--- config.mk ---
export PLATFORM = asap7
export DESIGN_NAME = nx_stream_packer_flat
export DESIGN_NICKNAME = d
export VERILOG_FILES = /design/src/rtl/nx_stream_packer_if.sv /design/src/rtl/nx_stream_packer.sv /design/src/flat_wrapper.sv
export SDC_FILE = /design/constraint.sdc
export NUM_CORES = 1
export LEC_CHECK = 0
export BUFFER_PORTS_ARGS = -buffer_cell BUFx2_ASAP7_75t_R
export CORE_MARGIN = 1.5
export CORE_UTILIZATION = 55
export CORNER = TC
export CTS_CLUSTER_SIZE = 16
export DETAILED_ROUTE_END_ITERATION = 10
export MAX_ROUTING_LAYER = M5
export PLACE_DENSITY = 0.81
export SYNTH_ARGS = -nofsm -noshare
export SYNTH_HDL_FRONTEND = slang
export SYNTH_SLANG_ARGS = --single-unit
--- constraint.sdc ---
# times in ps, capacitances in fF
create_clock -name i_clk -period 368 [get_ports i_clk]
set_input_delay 36.8 -clock i_clk [delete_from_list [all_inputs] [get_ports i_clk]]
set_output_delay 36.8 -clock i_clk [all_outputs]
set_load 1 [all_outputs]
--- src/rtl/nx_stream_packer_if.sv ---
// nx_stream_packer_if: inbound message stream and outbound AXI4-stream bundle
interface nx_stream_packer_if #(
   parameter int DATA_WIDTH = 128
);
   logic [DATA_WIDTH-1:0] i_in_data;
   logic                  i_in_valid;
   logic                  o_in_ready;
   logic [DATA_WIDTH-1:0] o_out_data;
   logic                  o_out_last;
   logic                  o_out_valid;
   logic                  i_out_ready;
   modport slave (
      input  i_in_data, i_in_valid, i_out_ready,
      output o_in_ready, o_out_data, o_out_last, o_out_valid
   );
   modport master (
      output i_in_data, i_in_valid, i_out_ready,
      input  o_in_ready, o_out_data, o_out_last, o_out_valid
   );
endinterface

--- src/rtl/nx_stream_packer.sv ---
// nx_stream_packer: frames a continuous message stream into tlast-delimited packets
module nx_stream_packer #(
   parameter int DATA_WIDTH = 128,
   parameter int MAX_BEATS  = 16,
   parameter int TIMEOUT    = 64
) (
   input  logic                i_clk,
   input  logic                i_rst,
   input  logic                i_flush,
   output logic                o_idle,
   nx_stream_packer_if.slave   io_bus
);
   localparam int CW = $clog2(MAX_BEATS + 1);
   localparam int TW = $clog2(TIMEOUT + 1);
   localparam logic [CW-1:0] CNT_MAX = CW'(MAX_BEATS - 1);
   localparam logic [TW-1:0] TMO     = TW'(TIMEOUT);
   logic                  r_h_valid;
   logic [DATA_WIDTH-1:0] r_h_data;
   logic [TW-1:0]         r_h_tmr;
   logic [CW-1:0]         r_beat_cnt;
   logic                  r_flush_pend;
   logic                  r_out_valid;
   logic [DATA_WIDTH-1:0] r_out_data;
   logic                  r_out_last;
   logic                  w_o_free;
   logic                  w_in_ready;
   logic                  w_accept;
   logic                  w_last;
   logic                  w_release;
   assign w_o_free   = !r_out_valid || io_bus.i_out_ready;
   assign w_in_ready = !i_rst && (!r_h_valid || w_o_free);
   assign w_accept   = io_bus.i_in_valid && w_in_ready;
   assign w_last     = (r_beat_cnt == CNT_MAX) || (r_h_tmr == TMO) || r_flush_pend || i_flush;
   assign w_release  = r_h_valid && w_o_free && (w_accept || w_last);
   assign io_bus.o_in_ready  = w_in_ready;
   assign io_bus.o_out_valid = r_out_valid;
   assign io_bus.o_out_data  = r_out_data;
   assign io_bus.o_out_last  = r_out_last;
   assign o_idle             = !r_h_valid && !r_out_valid;
   // Hold stage: capture accepted beats and age the held beat toward timeout
   always_ff @(posedge i_clk) begin
      if (i_rst) begin
         r_h_valid <= 1'b0;
         r_h_data  <= '0;
         r_h_tmr   <= '0;
      end else if (w_accept) begin
         r_h_valid <= 1'b1;
         r_h_data  <= io_bus.i_in_data;
         r_h_tmr   <= '0;
      end else if (w_release) begin
         r_h_valid <= 1'b0;
         r_h_tmr   <= '0;
      end else if (r_h_valid && r_h_tmr != TMO) begin
         r_h_tmr   <= r_h_tmr + 1'b1;
      end
   end
   // Packet position and pending flush; a flush with nothing to close is dropped
   always_ff @(posedge i_clk) begin
      if (i_rst) begin
         r_beat_cnt   <= '0;
         r_flush_pend <= 1'b0;
      end else begin
         if (w_release)
            r_beat_cnt <= w_last ? '0 : r_beat_cnt + 1'b1;
         if (w_release)
            r_flush_pend <= 1'b0;
         else if (i_flush && (r_h_valid || w_accept))
            r_flush_pend <= 1'b1;
      end
   end
   // Output register: load on release, drop valid once consumed, hold while stalled
   always_ff @(posedge i_clk) begin
      if (i_rst) begin
         r_out_valid <= 1'b0;
         r_out_data  <= '0;
         r_out_last  <= 1'b0;
      end else if (w_release) begin
         r_out_valid <= 1'b1;
         r_out_data  <= r_h_data;
         r_out_last  <= w_last;
      end else if (io_bus.i_out_ready) begin
         r_out_valid <= 1'b0;
      end
   end
endmodule

--- src/flat_wrapper.sv ---
// flat-port wrapper written by rule: the top's interface ports become plain ports
module nx_stream_packer_flat 
#(
   parameter int DATA_WIDTH = 128,
   parameter int MAX_BEATS  = 16,
   parameter int TIMEOUT    = 64
)
  (i_clk, i_rst, i_flush, o_idle, io_bus_i_in_data, io_bus_i_in_valid, io_bus_i_out_ready, io_bus_o_in_ready, io_bus_o_out_data, io_bus_o_out_last, io_bus_o_out_valid);
  nx_stream_packer_if #(.DATA_WIDTH(DATA_WIDTH)) io_bus_i ();
  input  logic i_clk;
  input  logic i_rst;
  input  logic i_flush;
  output logic o_idle;
  input wire logic [$bits(io_bus_i.i_in_data)-1:0] io_bus_i_in_data;
  input wire logic [$bits(io_bus_i.i_in_valid)-1:0] io_bus_i_in_valid;
  input wire logic [$bits(io_bus_i.i_out_ready)-1:0] io_bus_i_out_ready;
  output wire logic [$bits(io_bus_i.o_in_ready)-1:0] io_bus_o_in_ready;
  output wire logic [$bits(io_bus_i.o_out_data)-1:0] io_bus_o_out_data;
  output wire logic [$bits(io_bus_i.o_out_last)-1:0] io_bus_o_out_last;
  output wire logic [$bits(io_bus_i.o_out_valid)-1:0] io_bus_o_out_valid;
  assign io_bus_i.i_in_data = io_bus_i_in_data;
  assign io_bus_i.i_in_valid = io_bus_i_in_valid;
  assign io_bus_i.i_out_ready = io_bus_i_out_ready;
  assign io_bus_o_in_ready = io_bus_i.o_in_ready;
  assign io_bus_o_out_data = io_bus_i.o_out_data;
  assign io_bus_o_out_last = io_bus_i.o_out_last;
  assign io_bus_o_out_valid = io_bus_i.o_out_valid;
  nx_stream_packer #(.DATA_WIDTH(DATA_WIDTH), .MAX_BEATS(MAX_BEATS), .TIMEOUT(TIMEOUT)) u_core (.i_clk(i_clk), .i_rst(i_rst), .i_flush(i_flush), .o_idle(o_idle), .io_bus(io_bus_i));
endmodule
# After elaboration in Yosys (flattened, before gate mapping)
# Index checks and enable logic that the tools add are counted.
[word_totals] register_bits=272 in_bits=133 out_inout_bits=132
[classes] addsub=2 eq_ne=3 muxes=5 n_reduce_logical=21
[ops] operator="adder 7 x 1 -> 7 bit, second input constant" count=1
[ops] operator="== test 7 bit, second input constant" count=1
[ops] operator="logical AND 1 bit" count=7
[ops] operator="logical OR 1 bit" count=7
[ops] operator="!= test 7 bit, second input constant" count=1
[ops] operator="adder 5 x 1 -> 5 bit, second input constant" count=1
[ops] operator="== test 5 x 4 -> 1 bit, second input constant" count=1
[ops] operator="two-way mux 5 bit" count=1
[ops] operator="two-way mux 1 bit" count=4
[ops] operator="nonzero test 2 bit" count=2
[ops] operator="zero test 1 bit" count=3
[ops] operator="OR reduction 3 bit" count=1
[ops] operator="OR reduction 2 bit" count=1

# Longest topological paths before layout
# Gate-level depths: netlist of run 1.
[depth] depth_word=9 depth_mapped=10 ltp_nobuf=5

# Worst setup path after synthesis of run 1
# No wires, ideal clock.
[synth_timing] path_kind="reg-to-reg" from="register u_core.r_out_valid (netlist: u_core.io_bus.o_out_valid)" to="register u_core.r_out_data[79] (netlist: u_core.io_bus.o_out_data[79])" t_arrival_ps=296.9 t_required_ps=347.9 slack_ps=51.0 stages_incl_launch_ff=10 period_less_slack_ps=317.0 cell_sequence="DFFHQNx1 -> OR2x2 -> OA211x2 -> BUFx3 -> OR4x1 -> BUFx6f -> NAND2x2 -> BUFx6f -> BUFx4f -> OA211x2"
[synth_between] elab_chain_len=7 word_cells_on_any_way=8 cone_classes="reduce/logical (8)"
[synth_lines] item="start, declared" line="nx_stream_packer.sv:22" text="logic r_out_valid;"
[synth_lines] item="start signal, assigned" line="nx_stream_packer.sv:74" text="r_out_valid <= 1'b0;"
[synth_lines] item="start signal, assigned" line="nx_stream_packer.sv:78" text="r_out_valid <= 1'b1;"
[synth_lines] item="start signal, assigned" line="nx_stream_packer.sv:82" text="r_out_valid <= 1'b0;"
[synth_lines] item="zero test 1 bit *" line="nx_stream_packer.sv:30" text="assign w_o_free = !r_out_valid || io_bus.i_out_ready;"
[synth_lines] item="logical OR 1 bit *" line="nx_stream_packer.sv:30"
[synth_lines] item="logical OR 1 bit" line="nx_stream_packer.sv:31" text="assign w_in_ready = !i_rst && (!r_h_valid || w_o_free);"
[synth_lines] item="logical AND 1 bit" line="nx_stream_packer.sv:31"
[synth_lines] item="logical AND 1 bit" line="nx_stream_packer.sv:32" text="assign w_accept = io_bus.i_in_valid && w_in_ready;"
[synth_lines] item="logical OR 1 bit" line="nx_stream_packer.sv:34" text="assign w_release = r_h_valid && w_o_free && (w_accept || w_last);"
[synth_lines] item="logical AND 1 bit *" line="nx_stream_packer.sv:34"
[synth_lines] item="end signal, assigned" line="nx_stream_packer.sv:79" text="r_out_data <= r_h_data;"
[synth_lines] item="end, declared" line="nx_stream_packer.sv:23" text="logic [DATA_WIDTH-1:0] r_out_data;"
# Every way passes the cells marked *; elsewhere a longest branch is shown, timed or not.
# A chain may end at the register's enable or synchronous reset.

# Worst setup path after layout of run 1
[layout_timing] from="register u_core.r_out_valid (netlist: u_core.io_bus.o_out_valid)" to="register u_core.r_out_data[56] (netlist: u_core.io_bus.o_out_data[56])"
# The elaborated chain is that of the path after synthesis.

==> flow_summary.toml, run 1 <==
[synth]
async_reset_ff_share_pct = 0
yosysUniqueCellTypes = 30
yosysTopAreaCell = "DFFHQNx1"
synth_area_leaders = "DFFHQNx1 50%, AO21x1 15%, OA211x2 9.6%"
syn_inst = 1219
ys_seq_area_share_pct = 50.5
synth_top_area_share_pct = 50.5
ys_ff_latch = 272
yosysWarnings = 1
avgSynthCellArea_um2 = 0.129
dominantRegCellSynth = "DFFHQNx1"
synth_area_um2 = 157
synth_nets = 1352

[layout]
stdcell_area_um2 = 210
fill_cells = 1202
regArea_um2 = 79.3
syn_to_final_growth_pct = 33.3
antenna_cells = 0
multi_input_comb_area_um2 = 57.3
utilization_pct = 74.3
drive_above_1_share_pct = 54.3
nets = 1952

[drt]
vias = 13300
dr.pass1.iters = 4
drtAntennaViolNets = 0
drtIter0Drc = 485
wirelength_um = 3940
drc = 0
wire_per_inst_um = 2.01
viasPerCell = 6.78

[setup_path]
critPathMostFrequentCell = "OA211x2"
cp.required_ps = 458
crit_path_cell_trace = "OR2x2 > OA211x2 > OR4x1 > BUFx24 > AO21x1 > OA211x2"
cp-end-kind = "flip-flop"
crit_arrival_ps = 476
critPathSlowestCell = "OR4x1"
cpPeakStageDelay_ps = 61
reg2reg_slack_ps = -18
path_max_fanout = 67
path_class = "flip-flop to flip-flop"
startpoint_type = "flip-flop"

[grt]
track_usage_pct = 14.5
grt_max_degree = 259
grt_pass1_vias = 12300
grt_overflow = 0
grt_pass1_wl_um = 5890

[worst_hold_path]
min_path_type = "input pin to flip-flop"

[die]
initial_utilization_pct = 55.7
rows = 62
dieWidth_um = 19.9
die_area_um2 = 396
coreArea_um2 = 282
ios = 265
die_h_um = 19.9

[power_and_ir_drop]
powerDensity_nw_per_um2 = 10600
peakVddDrop_mv = 4.80
p_total_w = 0.00221
p_leak_nw = 187

[cts]
cts_tree = "done"
clock-sinks = 272
clk_root_buffer_cell = "BUFx4"
cts_buffers = 31
cts_max_path_buffers = 3
cts.repair.resized = 0
clk_pin_slew_ps = 16
htreeDepth = 1
insertion_delay_ps = 100

[placed_design]
placed_area_um2 = 173
gp_congestion = 0.595
portBuffers = 264
place_hpwl_um = 2090

[sta]
finalSetupViolations = 40
fin_crit_sh_pct = 105
hold_slack_ps = 3.12
slew-limit-headroom_pct = -2.48
clock.fmax_ghz = 2.59
maxSlewViolCount = 29
clock_skew_ps = 6.99
setup_ws_ps = -18.2
period_needed_ps = 386
tns_ps = -417
hold_viol_final = 0
tightest_slew_ps = 328

[outcome]
outcome = "finished with violations"
violations = "max-slew violations, negative setup slack"

[job]
drv_cap = 0
## critical path, delay by kind of cell, from the launching register on
family | cells | cell delay (ps)
buffers and inverters | 1 | 44
AO/OA/AOI/OAI | 3 | 122
flip-flops | 1 | 57
AND/OR/NAND/NOR | 2 | 97
## logic make-up after synthesis
kind of cell | after synthesis | share of synthesized area, %
buffers and inverters | 369 | 13.0
AND/OR/NAND/NOR | 46 | 2.75
AO/OA/AOI/OAI | 531 | 33.6
XOR/XNOR | 1 | 0.102
flip-flops | 272 | 50.5
## through the flow
step / setup WS [ps] / instances
floorplan: 51.0 / 1219
global placement: 41.8 / 1515
detailed placement: 39.8 / 1515
CTS: 35.2 / 1884
global route: -16.7 / 1964
finish: -18.2 / 1964
## power by group
| part | switching (W) | internal [W] |
|---|---|---|
| Clock | 0.000300 | 0.000360 |
| Combinational | 0.000228 | 0.000301 |
| Sequential | 0.0000271 | 0.000996 |
| Total | 0.000556 | 0.00166 |
## flip-flops by register name (all words and copies together), names as in the netlist
signal and count:
u_core.r_h_data 128, u_core.io_bus.o_out_data 128, u_core.io_bus.o_out_valid 1, u_core.r_beat_cnt 5, u_core.io_bus.o_out_last 1, u_core.r_h_tmr 7
u_core.r_flush_pend 1, u_core.r_h_valid 1
## path summary, 6_finish.rpt
path	from	end	cells past startpoint
max reg2reg	u_core.io_bus.o_out_valid$_SDFFE_PP0P_	u_core.io_bus.o_out_data[56]$_SDFFE_PP0P_	6
min	i_rst	u_core.r_beat_cnt[4]$_SDFFE_PP0P_	4
min reg2reg	u_core.r_beat_cnt[3]$_SDFFE_PP0P_	u_core.r_beat_cnt[3]$_SDFFE_PP0P_	1
max	u_core.io_bus.o_out_valid$_SDFFE_PP0P_	u_core.io_bus.o_out_data[56]$_SDFFE_PP0P_	6
## layer usage
metal  part of all wire [%]  up-vias  GRT usage [%]  wire length, um
M2                       31     6869           22.9             1240
M7                        0        -              -                0
M1                        -     5205              -                -
M3                       50     1005           23.9             1970
M5                      6.6        0           3.97              259
M6                        0        0              -                0
M4                       12      236           3.38              475
## placed cells by master, fill, tap and decap left out, drive strengths merged
master	synthesis	final
OR2	4	4
AOI211	2	2
BUF	103	723
DFFHQN	272	272
AND2	7	7
NAND2	7	7
AOI21	3	3
AO21	261	261
OA31	1	1
AND4	4	4
AO32	1	1
NOR2	4	4
AO31	1	1
OA211	129	129
NOR3	1	1
OR3	7	7
OAI21	2	2
OA21	130	130
AOI221	1	1
OR4	2	2
XNOR2	1	1
AND3	9	9
NAND3	1	1
INV	266	267
## synth_stat cells, types with 3 or more instances
cell type and n:
OR2x2 4, NOR2x1 4, AOI21x1 3, BUFx4f 9, INVx1 265, DFFHQNx1 272
OR3x1 7, AO21x1 261, BUFx6f 10, OA21x2 130, AND3x1 9, AND2x2 7
BUFx2 82, OA211x2 129, NAND2x1 6, AND4x1 4
## what timing repair did
item                                   in CTS  in global routing
setup buffers                               0                  2
setup endpoints to repair                   0                 35
endpoints found under the hold margin     136                 31
hold buffers                              315                 77
## cell type report
| type | count | area share (%) |
|---|---|---|
| Clock buffer | 53 | 3.50 |
| Multi-Input combinational cell | 578 | 27.4 |
| Inverter | 266 | 5.57 |
| Timing Repair Buffer | 670 | 23.9 |
| Tap cell | 124 | 1.73 |
| Clock inverter | 1 | 0.0348 |
| Sequential cell | 272 | 37.9 |
Power figures use the tool's default switching activity.
==> inputs of run 2 (changes only) <==
--- a/config.mk
+++ b/config.mk
@@ -5,14 +5,14 @@
 export SDC_FILE = /design/constraint.sdc
 export NUM_CORES = 1
 export LEC_CHECK = 0
-export BUFFER_PORTS_ARGS = -buffer_cell BUFx2_ASAP7_75t_R
 export CORE_MARGIN = 1.5
-export CORE_UTILIZATION = 55
+export CORE_UTILIZATION = 60
 export CORNER = TC
 export CTS_CLUSTER_SIZE = 16
 export DETAILED_ROUTE_END_ITERATION = 10
+export DONT_BUFFER_PORTS = 1
 export MAX_ROUTING_LAYER = M5
-export PLACE_DENSITY = 0.81
+export PLACE_DENSITY = 0.75
 export SYNTH_ARGS = -nofsm -noshare
 export SYNTH_HDL_FRONTEND = slang
 export SYNTH_SLANG_ARGS = --single-unit
==> run 2 against run 1 <==
Net effect: the run ends with negative setup slack unresolved; register-to-register slack worse by 4 ps; highest routed layer unchanged; first-iteration DRC count is 7.8% lower; final cell count shrank 6.8%; non-clock buffer count is 126 lower.
==> flow_summary.toml, run 2 (synthesis gave the netlist of run 1 again) <==
[setup_path]
crit_arrival_ps = 479
startpoint_type = "flip-flop"
cp-end-kind = "flip-flop"
cp.required_ps = 457
path_class = "flip-flop to flip-flop"
path_max_fanout = 133

[sta]
clock_skew_ps = 9.41
slew-limit-headroom_pct = 18.9
maxSlewViolCount = 0
hold_viol_final = 0
period_needed_ps = 390
tightest_slew_ps = 259
finalSetupViolations = 48
hold_slack_ps = 5.19
setup_ws_ps = -22.4
fin_crit_sh_pct = 106
clock.fmax_ghz = 2.56

[die]
die_area_um2 = 368
coreArea_um2 = 257
ios = 265
rows = 59
dieWidth_um = 19.2
initial_utilization_pct = 61.1
die_h_um = 19.2

[drt]
wirelength_um = 4030
drtAntennaViolNets = 0
wire_per_inst_um = 2.20
drtIter0Drc = 447
viasPerCell = 7.02
dr.pass1.iters = 4
drc = 0
vias = 12900

[grt]
grt_busiest_layer = "M2"
use_m2_pct = 23.2
use_m4_pct = 4.73
grt_pass1_vias = 10400
grt_max_degree = 259
track_usage_pct = 13.8
grt_util_m3_pct = 20.8
grt_overflow = 0
grt_pass1_wl_um = 5250

[outcome]
outcome = "finished with violations"
violations = "negative setup slack"

[layout]
nets = 1826
stdcell_area_um2 = 200
syn_to_final_growth_pct = 27.5
instances_no_fill = 1831
final_common_cell = "BUFx2"
drive_above_1_share_pct = 50.9
regArea_um2 = 79.3
final_cell_mix = "539 x BUFx2, 272 x DFFHQNx1, 265 x INVx1"
multi_input_comb_area_um2 = 57.3
antenna_cells = 0
fill_cells = 980

[power_and_ir_drop]
pwr-share-comb_pct = 22.5
peakVddDrop_mv = 6.69
powerDensity_nw_per_um2 = 10800
seqPwrFrac_pct = 47.3
swShare_pct = 25.4
internal_power_w = 0.00162
clkPwrFrac_pct = 30.2
p_leak_nw = 175
p_switching_w = 0.000550

[cts]
cts_max_path_buffers = 3
clock-sinks = 272
insertion_delay_ps = 102
cts_tree = "done"
cts_buffers = 31
htreeDepth = 1
clk_root_buffer_cell = "BUFx4"
clk_pin_slew_ps = 16

[job]
drv_cap = 0

[placed_design]
placed_area_um2 = 154
placed_cells = 1247
gp_congestion = 0.582
place_hpwl_um = 1920
portBuffers = 0

[worst_hold_path]
min_path_type = "input pin to flip-flop"
## run 2: cell types whose count changed in the layout (fill, tap and decap cells not counted), sizes merged
cell,change
BUF,-127
## run 2: area by class of cell
cell class                      instances  share of cell area (%)
Sequential cell                       272                    39.6
Multi-Input combinational cell        578                    28.6
Timing Repair Buffer                  544                    20.6
Inverter                              266                    5.84
Clock buffer                           52                    3.58
Tap cell                              118                    1.72
Clock inverter                          1                  0.0509
## run 2: critical path, cell delays in order (launching register included)
cell and delay [ps]:
DFFHQNx1 57, OR2x2 34, OA211x2 37, OR4x1 51, BUFx24 42, AO21x1 50
OA211x2 37
## run 2: path summary, 6_finish.rpt
check	to	depth (start not counted)	slack (ps)	start
worst max register to register	u_core.io_bus.o_out_data[103]$_SDFFE_PP0P_	6	-22	u_core.io_bus.o_out_valid$_SDFFE_PP0P_
worst min register to register	u_core.io_bus.o_out_data[23]$_SDFFE_PP0P_	2	68	u_core.r_h_data[23]$_SDFFE_PP0P_
worst max-delay path	u_core.io_bus.o_out_data[103]$_SDFFE_PP0P_	6	-22	u_core.io_bus.o_out_valid$_SDFFE_PP0P_
worst min-delay path	u_core.io_bus.o_out_valid$_SDFFE_PP0P_	5	5	io_bus_i_out_ready
## run 2: per-stage QoR
stage / setup TNS, ps / utilization, % / power, W / setup WS, ps
after floorplan: 0 / - / 0.00138 / 51.0
after global placement: 0 / 59.8 / 0.00140 / 39.3
after detailed placement: 0 / 59.8 / 0.00140 / 35.9
after CTS: 0 / 70.1 / 0.00210 / 34.3
after global routing: -608 / 77.9 / 0.00222 / -22.4
final: -631 / 77.9 / 0.00217 / -22.4
## run 2: power groups by stage
stage               registers (W)  clock network (W)  logic, W
global route              0.00103           0.000682  0.000508
detailed placement        0.00105                  0  0.000354
CTS                       0.00102           0.000653  0.000424
global placement          0.00105                  0  0.000351
finish                    0.00102           0.000654  0.000488
floorplan                 0.00105                  0  0.000337
## run 2: what timing repair did
action | in CTS | in global routing
setup endpoints to repair | 0 | 39
hold endpoints to repair | 143 | 132
gates resized for setup | 0 | 2
setup buffers | 0 | 4
hold buffers | 262 | 264
## run 2: metal layers
metal	part of all wire (%)	wire length [um]	vias to the layer above
M7	0	0	-
M2	31	1240	6655
M6	0	0	0
M3	50	2010	1064
M5	4.6	185	0
M4	15	587	190
M1	-	-	4952
==> inputs of run 3 (changes only) <==
--- a/config.mk
+++ b/config.mk
@@ -5,14 +5,16 @@
 export SDC_FILE = /design/constraint.sdc
 export NUM_CORES = 1
 export LEC_CHECK = 0
+export CELL_PAD_IN_SITES_DETAIL_PLACEMENT = 0
+export CELL_PAD_IN_SITES_GLOBAL_PLACEMENT = 1
 export CORE_MARGIN = 1.5
-export CORE_UTILIZATION = 60
+export CORE_UTILIZATION = 49
 export CORNER = TC
 export CTS_CLUSTER_SIZE = 16
 export DETAILED_ROUTE_END_ITERATION = 10
 export DONT_BUFFER_PORTS = 1
 export MAX_ROUTING_LAYER = M5
-export PLACE_DENSITY = 0.75
+export PLACE_DENSITY = 0.78
 export SYNTH_ARGS = -nofsm -noshare
 export SYNTH_HDL_FRONTEND = slang
 export SYNTH_SLANG_ARGS = --single-unit
==> run 3 against run 2 <==
Net effect: the run now ends clean; clock-buffer cell count decreased by 2; final cell count increased by 0.22%; wire length decreased by 5.6%; power increased by 0.32%; clock power increased by 2%; largest power group unchanged; highest routed layer unchanged.
==> flow_summary.toml, run 3 (synthesis gave the netlist of run 1 again) <==
[setup_path]
cp-end-kind = "flip-flop"
startpoint_type = "flip-flop"
path_max_fanout = 61
ff2ff_path_depth = 7
cpPeakStageDelay_ps = 68
critPathSlowestCell = "DFFHQNx1"
crit_arrival_ps = 443
path_class = "flip-flop to flip-flop"
crit_path_cell_trace = "NOR3x1 > AND3x1 > OR4x1 > NAND2x2 > BUFx6f > AND4x1 > BUFx2"
cp.required_ps = 448

[die]
ios = 265
dieWidth_um = 20.9
rows = 65
initial_utilization_pct = 50.1
die_h_um = 20.9
die_area_um2 = 437
coreArea_um2 = 314

[layout]
final_common_cell = "BUFx2"
nets = 1824
antenna_cells = 0
syn_to_final_growth_pct = 27.7
drive_above_1_share_pct = 50.7
final_cell_mix = "534 x BUFx2, 272 x DFFHQNx1, 265 x INVx1"

[drt]
wirelength_um = 3800
wire_per_inst_um = 2.07
viasPerCell = 6.80
dr.pass1.iters = 6
drc = 0
vias = 12500
drtIter0Drc = 357
drtAntennaViolNets = 0

[cts]
cts_max_path_buffers = 3
clock-sinks = 272
cts.repair.resized = 0
insertion_delay_ps = 92
cts_buffers = 34
post-cts-setup-buffers = 0
cts_tree = "done"
htreeDepth = 2
cts_hold_buf = 263
clk_pin_slew_ps = 15
clk_root_buffer_cell = "BUFx4"

[sta]
tightest_slew_ps = 309
hold_viol_final = 0
hold_slack_ps = 7.59
tns_ps = 0
slew-limit-headroom_pct = 3.56
period_needed_ps = 363
clock_skew_ps = 6.98
maxSlewViolCount = 0
setup_ws_ps = 4.76
clock.fmax_ghz = 2.75
fin_crit_sh_pct = 98.7
finalSetupViolations = 0

[grt]
grt_max_degree = 259
grt_overflow = 0
grt_pass1_wl_um = 5350
track_usage_pct = 12.1
grt_pass1_vias = 10400

[placed_design]
dp_slack_ps = 38.8
portBuffers = 0
place_hpwl_um = 2000
gp_congestion = 0.589

[power_and_ir_drop]
p_leak_nw = 175
p_total_w = 0.00217
peakVddDrop_mv = 2.71
powerDensity_nw_per_um2 = 10800

[outcome]
outcome = "finished, final reports clean"

[worst_hold_path]
whs_path_depth = 4
min_path_type = "input pin to flip-flop"

[job]
drv_cap = 0
## run 3: worst paths after layout
check | from | to | slack, ps
hold / removal | io_bus_i_in_data[23] | u_core.r_h_data[23]$_SDFFE_PP0P_ | 8
setup / recovery | u_core.r_beat_cnt[2]$_SDFFE_PP0P_ | u_core.r_flush_pend$_SDFFE_PP0P_ | 5
setup reg to reg | u_core.r_beat_cnt[2]$_SDFFE_PP0P_ | u_core.r_flush_pend$_SDFFE_PP0P_ | 5
hold reg to reg | u_core.r_beat_cnt[3]$_SDFFE_PP0P_ | u_core.r_beat_cnt[3]$_SDFFE_PP0P_ | 61
## run 3: final cells by class
class | count | area [um^2]
clock buffer | 50 | 7.36
fill | 1436 | 113
inverter | 266 | 11.7
multi-input combinational | 578 | 57.3
sequential | 272 | 79.3
tap | 130 | 3.79
timing repair buffer | 539 | 41.1
## run 3: layer usage
layer	up-vias	wire [um]	share of wire [%]	global-route usage, %
M7	-	0	0	-
M6	0	0	0	-
M5	0	202	5.3	3.13
M4	204	512	13	4.28
M3	926	1750	46	17.6
M2	6414	1340	35	20.6
M1	4942	-	-	-
## run 3: critical path: cells and delay by family (launching register included)
| family | cells | cell delay (ps) |
|---|---|---|
| buffers and inverters | 2 | 53 |
| and+or+nand+nor | 5 | 190 |
| DFF | 1 | 68 |
## run 3: power breakdown
part           switching, W  total, W  internal (W)
clock              0.000296  0.000667      0.000371
combinational      0.000213  0.000482      0.000269
sequential        0.0000259   0.00102      0.000997
## run 3: per-stage QoR
step                      cells  util, %  instance area [um^2]
final                      1835     64.0                   201
after global routing       1835     64.0                   201
after CTS                  1572     57.6                   181
after detailed placement   1259     49.2                   154
after global placement     1259     49.2                   154
after floorplan            1219        -                   157
